===== src/rtl/btn_tx_sequencer.sv =====
// Debug helper: buffers UART RX words and releases them to UART TX on a debounced
// button press, optionally transforming each word (echo / increment / invert / drain).
module btn_tx_sequencer #(
  parameter int unsigned DATA_W          = 8,
  parameter int unsigned FIFO_DEPTH      = 4,
  parameter int unsigned DEBOUNCE_CYCLES = 1000000,
  parameter int unsigned INC_VAL         = 1,
  parameter int unsigned BUSY_TIMEOUT    = 16
) (
  input  logic                          clk,
  input  logic                          rst,
  input  logic                          btn,
  input  logic [1:0]                    mode,
  input  logic [DATA_W-1:0]             rx_data,
  input  logic                          rx_done,
  input  logic                          tx_busy,
  output logic [DATA_W-1:0]             tx_data,
  output logic                          tx_start,
  output logic [$clog2(FIFO_DEPTH):0]   fifo_count,
  output logic                          overflow
);

  localparam int unsigned PTR_W = $clog2(FIFO_DEPTH);
  localparam int unsigned CNT_W = PTR_W + 1;
  localparam int unsigned DB_W  = $clog2(DEBOUNCE_CYCLES);
  localparam int unsigned TMO_W = $clog2(BUSY_TIMEOUT + 1);

  localparam logic [1:0] S_IDLE      = 2'd0;
  localparam logic [1:0] S_WAIT_BUSY = 2'd1;
  localparam logic [1:0] S_WAIT_DONE = 2'd2;

  localparam logic [1:0] MODE_INC   = 2'd1;
  localparam logic [1:0] MODE_INV   = 2'd2;
  localparam logic [1:0] MODE_DRAIN = 2'd3;

  logic              sync1_q, sync1_d, sync2_q, sync2_d;
  logic              db_q, db_d, press_q, press_d;
  logic [DB_W-1:0]   db_cnt_q, db_cnt_d;

  logic [DATA_W-1:0] mem_q [FIFO_DEPTH];
  logic [DATA_W-1:0] mem_d [FIFO_DEPTH];
  logic [PTR_W-1:0]  wr_ptr_q, wr_ptr_d, rd_ptr_q, rd_ptr_d;
  logic [CNT_W-1:0]  count_q, count_d;
  logic              overflow_q, overflow_d;

  logic [1:0]        state_q, state_d;
  logic [TMO_W-1:0]  tmo_q, tmo_d;
  logic              pending_q, pending_d;
  logic [DATA_W-1:0] tx_data_q, tx_data_d;
  logic              tx_start_q, tx_start_d;

  logic              full, empty, pop, push_ok;
  logic [DATA_W-1:0] head, xform;

  // Synchroniser, debounce and rising-edge detection of the button
  always_comb begin
    sync1_d  = btn;
    sync2_d  = sync1_q;
    db_d     = db_q;
    db_cnt_d = '0;
    press_d  = 1'b0;
    if (sync2_q != db_q) begin
      if (db_cnt_q == DB_W'(DEBOUNCE_CYCLES - 1)) begin
        db_d    = sync2_q;
        press_d = sync2_q;
      end else begin
        db_cnt_d = db_cnt_q + DB_W'(1);
      end
    end
  end

  assign full    = (count_q == CNT_W'(FIFO_DEPTH));
  assign empty   = (count_q == '0);
  assign push_ok = rx_done && (!full || pop);
  assign head    = mem_q[rd_ptr_q];

  // Transform applied to the word leaving the FIFO
  always_comb begin
    case (mode)
      MODE_INC: xform = head + DATA_W'(INC_VAL);
      MODE_INV: xform = ~head;
      default:  xform = head;
    endcase
  end

  // Receive FIFO; a push while full survives only if a pop frees a slot the same cycle
  always_comb begin
    mem_d      = mem_q;
    wr_ptr_d   = wr_ptr_q;
    rd_ptr_d   = rd_ptr_q;
    count_d    = count_q;
    overflow_d = overflow_q;
    if (push_ok) begin
      mem_d[wr_ptr_q] = rx_data;
      wr_ptr_d        = wr_ptr_q + PTR_W'(1);
    end
    if (pop) begin
      rd_ptr_d = rd_ptr_q + PTR_W'(1);
    end
    if (push_ok && !pop) begin
      count_d = count_q + CNT_W'(1);
    end else if (!push_ok && pop) begin
      count_d = count_q - CNT_W'(1);
    end
    if (rx_done && full && !pop) begin
      overflow_d = 1'b1;
    end
  end

  // Send sequencer: trigger -> start pulse -> wait for busy rise -> wait for busy fall
  always_comb begin
    state_d    = state_q;
    tmo_d      = tmo_q;
    pending_d  = pending_q;
    tx_data_d  = tx_data_q;
    tx_start_d = 1'b0;
    pop        = 1'b0;
    case (state_q)
      S_IDLE: begin
        if (press_q || pending_q) begin
          pending_d = 1'b0;
          if (!empty) begin
            pop        = 1'b1;
            tx_data_d  = xform;
            tx_start_d = 1'b1;
            tmo_d      = '0;
            state_d    = S_WAIT_BUSY;
          end
        end
      end
      S_WAIT_BUSY: begin
        if (press_q) begin
          pending_d = 1'b1;
        end
        if (tx_busy) begin
          state_d = S_WAIT_DONE;
        end else if (tmo_q == TMO_W'(BUSY_TIMEOUT - 1)) begin
          state_d = S_IDLE;
        end else begin
          tmo_d = tmo_q + TMO_W'(1);
        end
      end
      S_WAIT_DONE: begin
        if (press_q) begin
          pending_d = 1'b1;
        end
        if (!tx_busy) begin
          if (mode == MODE_DRAIN && !empty) begin
            pop        = 1'b1;
            tx_data_d  = xform;
            tx_start_d = 1'b1;
            tmo_d      = '0;
            state_d    = S_WAIT_BUSY;
          end else begin
            state_d = S_IDLE;
          end
        end
      end
      default: state_d = S_IDLE;
    endcase
  end

  always_ff @(posedge clk or posedge rst) begin
    if (rst) begin
      sync1_q    <= 1'b0;
      sync2_q    <= 1'b0;
      db_q       <= 1'b0;
      db_cnt_q   <= '0;
      press_q    <= 1'b0;
      wr_ptr_q   <= '0;
      rd_ptr_q   <= '0;
      count_q    <= '0;
      overflow_q <= 1'b0;
      state_q    <= S_IDLE;
      tmo_q      <= '0;
      pending_q  <= 1'b0;
      tx_data_q  <= '0;
      tx_start_q <= 1'b0;
    end else begin
      sync1_q    <= sync1_d;
      sync2_q    <= sync2_d;
      db_q       <= db_d;
      db_cnt_q   <= db_cnt_d;
      press_q    <= press_d;
      wr_ptr_q   <= wr_ptr_d;
      rd_ptr_q   <= rd_ptr_d;
      count_q    <= count_d;
      overflow_q <= overflow_d;
      state_q    <= state_d;
      tmo_q      <= tmo_d;
      pending_q  <= pending_d;
      tx_data_q  <= tx_data_d;
      tx_start_q <= tx_start_d;
    end
  end

  // Storage needs no reset: occupancy is tracked by the pointers and count
  always_ff @(posedge clk) begin
    mem_q <= mem_d;
  end

  assign tx_data    = tx_data_q;
  assign tx_start   = tx_start_q;
  assign fifo_count = count_q;
  assign overflow   = overflow_q;

endmodule

===== config.mk =====
export PLATFORM = asap7
export DESIGN_NAME = btn_tx_sequencer
export DESIGN_NICKNAME = d
export VERILOG_FILES = /design/src/rtl/btn_tx_sequencer.sv
export SDC_FILE = /design/constraint.sdc
export NUM_CORES = 1
export LEC_CHECK = 0
export ABC_AREA = 1
export BUFFER_PORTS_ARGS = -buffer_cell BUFx2_ASAP7_75t_R
export CAP_MARGIN = 15
export CORE_MARGIN = 1
export CORE_UTILIZATION = 50
export CORNER = BC
export CTS_CLUSTER_SIZE = 10
export DETAILED_ROUTE_END_ITERATION = 16
export PLACE_DENSITY = 0.8
export SLEW_MARGIN = 40
export SYNTH_ARGS = -nofsm -noshare
export SYNTH_HDL_FRONTEND = slang
export SYNTH_SLANG_ARGS = --single-unit

===== constraint.sdc =====
# times in ps, capacitances in fF
create_clock -name clk -period 280 [get_ports clk]
set_input_delay 42 -clock clk [delete_from_list [all_inputs] [get_ports clk]]
set_output_delay 42 -clock clk [all_outputs]
set_load 10 [all_outputs]

==> reports/results.txt <==
final period utilization - 0.857
Syn Inst Count - 472
Int Pwr - 1290 uW
Slew @ Worst Pin - 123 ps
clock-pin slew on the worst setup and hold paths - 19 ps
Pre-Repair DR Iteration Count - 3
Worst IR Drop VDD - 0.0200 V
WL per Instance - 1.48 um
critical-path cell list - INVx4, NOR2x2, INVx2, OR4x1, AOI21x1, AND3x1, BUFx3, NOR2x1, AO21x2
Vias - 3937
Layout Cells excl Fill - 641
final setup violation count - 0
Clock Power Share - 0.135
die area - 176 um2
number of remaining DRC errors - 0
CTS tree - done
Antenna Violating Nets Remaining - 0
worst path bufs/invs - 3
Crit-path slowest cell - DFFASRHQNx1
adder-cell share of the synthesized area - 0
largest area contributor in the netlist - DFFASRHQNx1
leakage power - 0.0345 uW
Area growth syn-to-layout - 11.5%
PD cells - 32300 nW/um2
largest net degree at the start of global routing - 50
post-placement cell count - 623
status - complete, no violations
ys async rst share - 0.605
HPWL after DPL - 704 um
Slew headroom - 0.615
Num CTS Buffers - 9
largest cells by area after synthesis - DFFASRHQNx1 29%, DFFHQNx1 15%, NOR2x1 12%
drt via density - 6.14
fin util - 0.570
DRT iter0 DRCs - 99
number of port buffers - 27
switching power - 996 uW
synth warn - 1
Root Driver - BUFx4
post-route minimum period - 240 ps
register area share after synthesis - 0.439
setup TNS - 0 ps
Slowest Stage Delay on Critical Path - 62 ps
CP delay by family, top - simple AND/OR/NAND/NOR gates
Final WS setup - 39.9 ps
Primary FF master, synth - DFFASRHQNx1
Slew Viols, Final - 0
Yosys top cell area share - 0.292
vias in the first global route - 3814
Setup Buffers After CTS - 0
share of power burned in registers - 0.333
synth unique cells - 36
Antenna Diode Count - 0
Compound-Gate Fraction of Synth Area - 0.196
class of the worst hold path - input port to register
die height - 13.3 um
initial core utilization - 0.511
layout cell share with drive strength beyond 1 - 0.197
crit path DAT - 285 ps
max cap viols - 0
Post-Route WL - 950 um
Final Hold Viols - 0
XOR/XNOR share of the synthesized area - 0.0328
Seq cells post-synth - 81
M4 wire length - 65 um
FF-to-FF setup slack - 40 ps
H-Tree Depth - 3
gr ovfl total - 0
Placer Congestion - 0.540
CP Launch Type - register
Die X-Extent - 13.3 um
Post-Syn Area - 63.5 um2
FILL cells - 655
Post-Place Worst Slack - 37.2 ps
I/O Pins - 28
Switching Fraction - 0.435
WL M3 - 468 um
Global Route Usage Sum - 0.0698
Gate power share - 0.533
CTS Sinks - 81
Mean Syn Cell Area - 0.135 um2
core area - 124 um2
unrepaired setup endpoints after global routing - no
CTS max path bufs - 2
Worst EP required - 325 ps
Clock Skew - 3.15 ps
M2 wire length - 389 um
simple-gate share of the synthesized area - 0.250
max frequency - 4170 MHz
cell row count - 41
crit-path max FO - 16
Critical Path End Type - register
Setup CP Type - register to register
global-route wire length before repair - 1650 um
final net count - 569
worst-skew pair later-pin latency - 48 ps
main combinational cell family by area after synthesis - simple AND/OR/NAND/NOR gates
[path summary, 6_finish.rpt]
check / startpoint / to / cells past startpoint
worst min register to register: sync1_q / sync2_q / 1
max in group asynchronous: rst / tx_data[1] / 3
min in group asynchronous: rst / sync1_q / 3
worst min-delay path: rx_done / overflow / 2
worst max-delay path: state_q[0] / mem_q[24] / 9
worst max register to register: state_q[0] / mem_q[24] / 9
[per-layer routing]
layer / vias up / track usage / part of all wire
M6: 0 / 0 / 0
M3: 153 / 0.135 / 0.49
M2: 2133 / 0.163 / 0.41
M5: 0 / 0.0281 / 0.028
M7: - / 0 / 0
M4: 22 / 0.0179 / 0.068
M1: 1629 / - / -
[through the flow]
step	cell area, um2	power [uW]	hold WS (ps)
CTS	70.8	2300	2.03
finish	70.8	2290	5.88
global route	70.8	2380	2.52
global placement	68.8	1980	31.4
detailed placement	68.8	2000	31.2
floorplan	65.6	1900	30.8
[registers in the layout, summed over array words and instances, names as in the netlist, 2 cells and up]
register and count:
state_q 2, tx_data 8, tmo_q 5, wr_ptr_q 2
fifo_count 3, db_cnt_q 20, mem_q 32, rd_ptr_q 2
[synthesized netlist by cell type, types with 2 or more instances]
library cell,count
NOR2x1,84
INVx1,70
AO21x1,55
DFFASRHQNx1,49
DFFHQNx1,32
NAND2x1,22
OAI21x1,22
AND3x1,19
AOI21x1,19
AND2x2,16
XOR2x2,11
AO21x2,8
OA21x2,8
AND4x1,6
NAND3x1,5
OR4x1,5
BUFx6f,4
INVx2,4
NOR3x1,4
OAI22x1,4
BUFx4f,3
NOR2x2,3
AOI211x1,2
BUFx12f,2
BUFx2,2
OR2x2,2
XNOR2x2,2
[repair_timing]
item,4_1_cts,5_1_grt
resized for setup,0,0
hold buffers,1,1
endpoints found under the hold margin,1,1
[cells in the final DEF (no fill, tap or decap)]
master       synthesis  layout
INVx1               70      70
INVx4                1       1
NOR3x1               4       4
INVx2                4       4
XOR2x2              11      11
AO21x1              55      55
BUFx4                0       9
INVx3                0       2
OA21x2               8       8
OA22x2               1       1
AOI211x1             2       2
BUFx2                2      30
OR2x2                2       2
OA211x2              1       1
DFFASRHQNx1         49      49
NAND3x1              5       5
BUFx3                1       8
AND2x2              16      16
OR4x1                5       5
AND4x1               6       6
OR5x1                1       1
OAI21x1             22      22
NAND2x1             22      22
NOR2x2               3       3
AND5x1               1       1
XNOR2x2              2       2
BUFx4f               3       1
NAND2x2              1       1
AO21x2               8       8
AOI21x1             19      19
NOR2x1              84      84
BUFx5                1       1
TIEHIx1              1      49
OAI22x1              4       4
DFFHQNx1            32      32
BUFx24               0       1
AND3x1              19      19
[power by group through the flow]
stage	clock (uW)	combinational [uW]	sequential [uW]
2_1_floorplan	0	1140	763
3_3_place_gp	0	1210	774
3_5_place_dp	0	1220	775
4_1_cts	313	1220	763
5_1_grt	325	1280	770
6_report	308	1220	762
[cell type report]
class / count / area (um2) / share of cell area
Clock buffer: 14 / 1.75 / 0.0247
Timing Repair Buffer: 36 / 2.73 / 0.0385
Sequential cell: 81 / 27.9 / 0.394
Tie cell: 49 / 2.14 / 0.0303
Tap cell: 82 / 2.39 / 0.0338
Inverter: 75 / 3.38 / 0.0477
Clock inverter: 2 / 0.146 / 0.00206
Multi-Input combinational cell: 302 / 30.4 / 0.429
[cell families after synthesis]
family	after synthesis
AO/OA/AOI/OAI	120
XOR/XNOR	13
flip-flops	81
AND/OR/NAND/NOR	169
buffers and inverters	88
other	1
(Power assumes the default switching activity.)
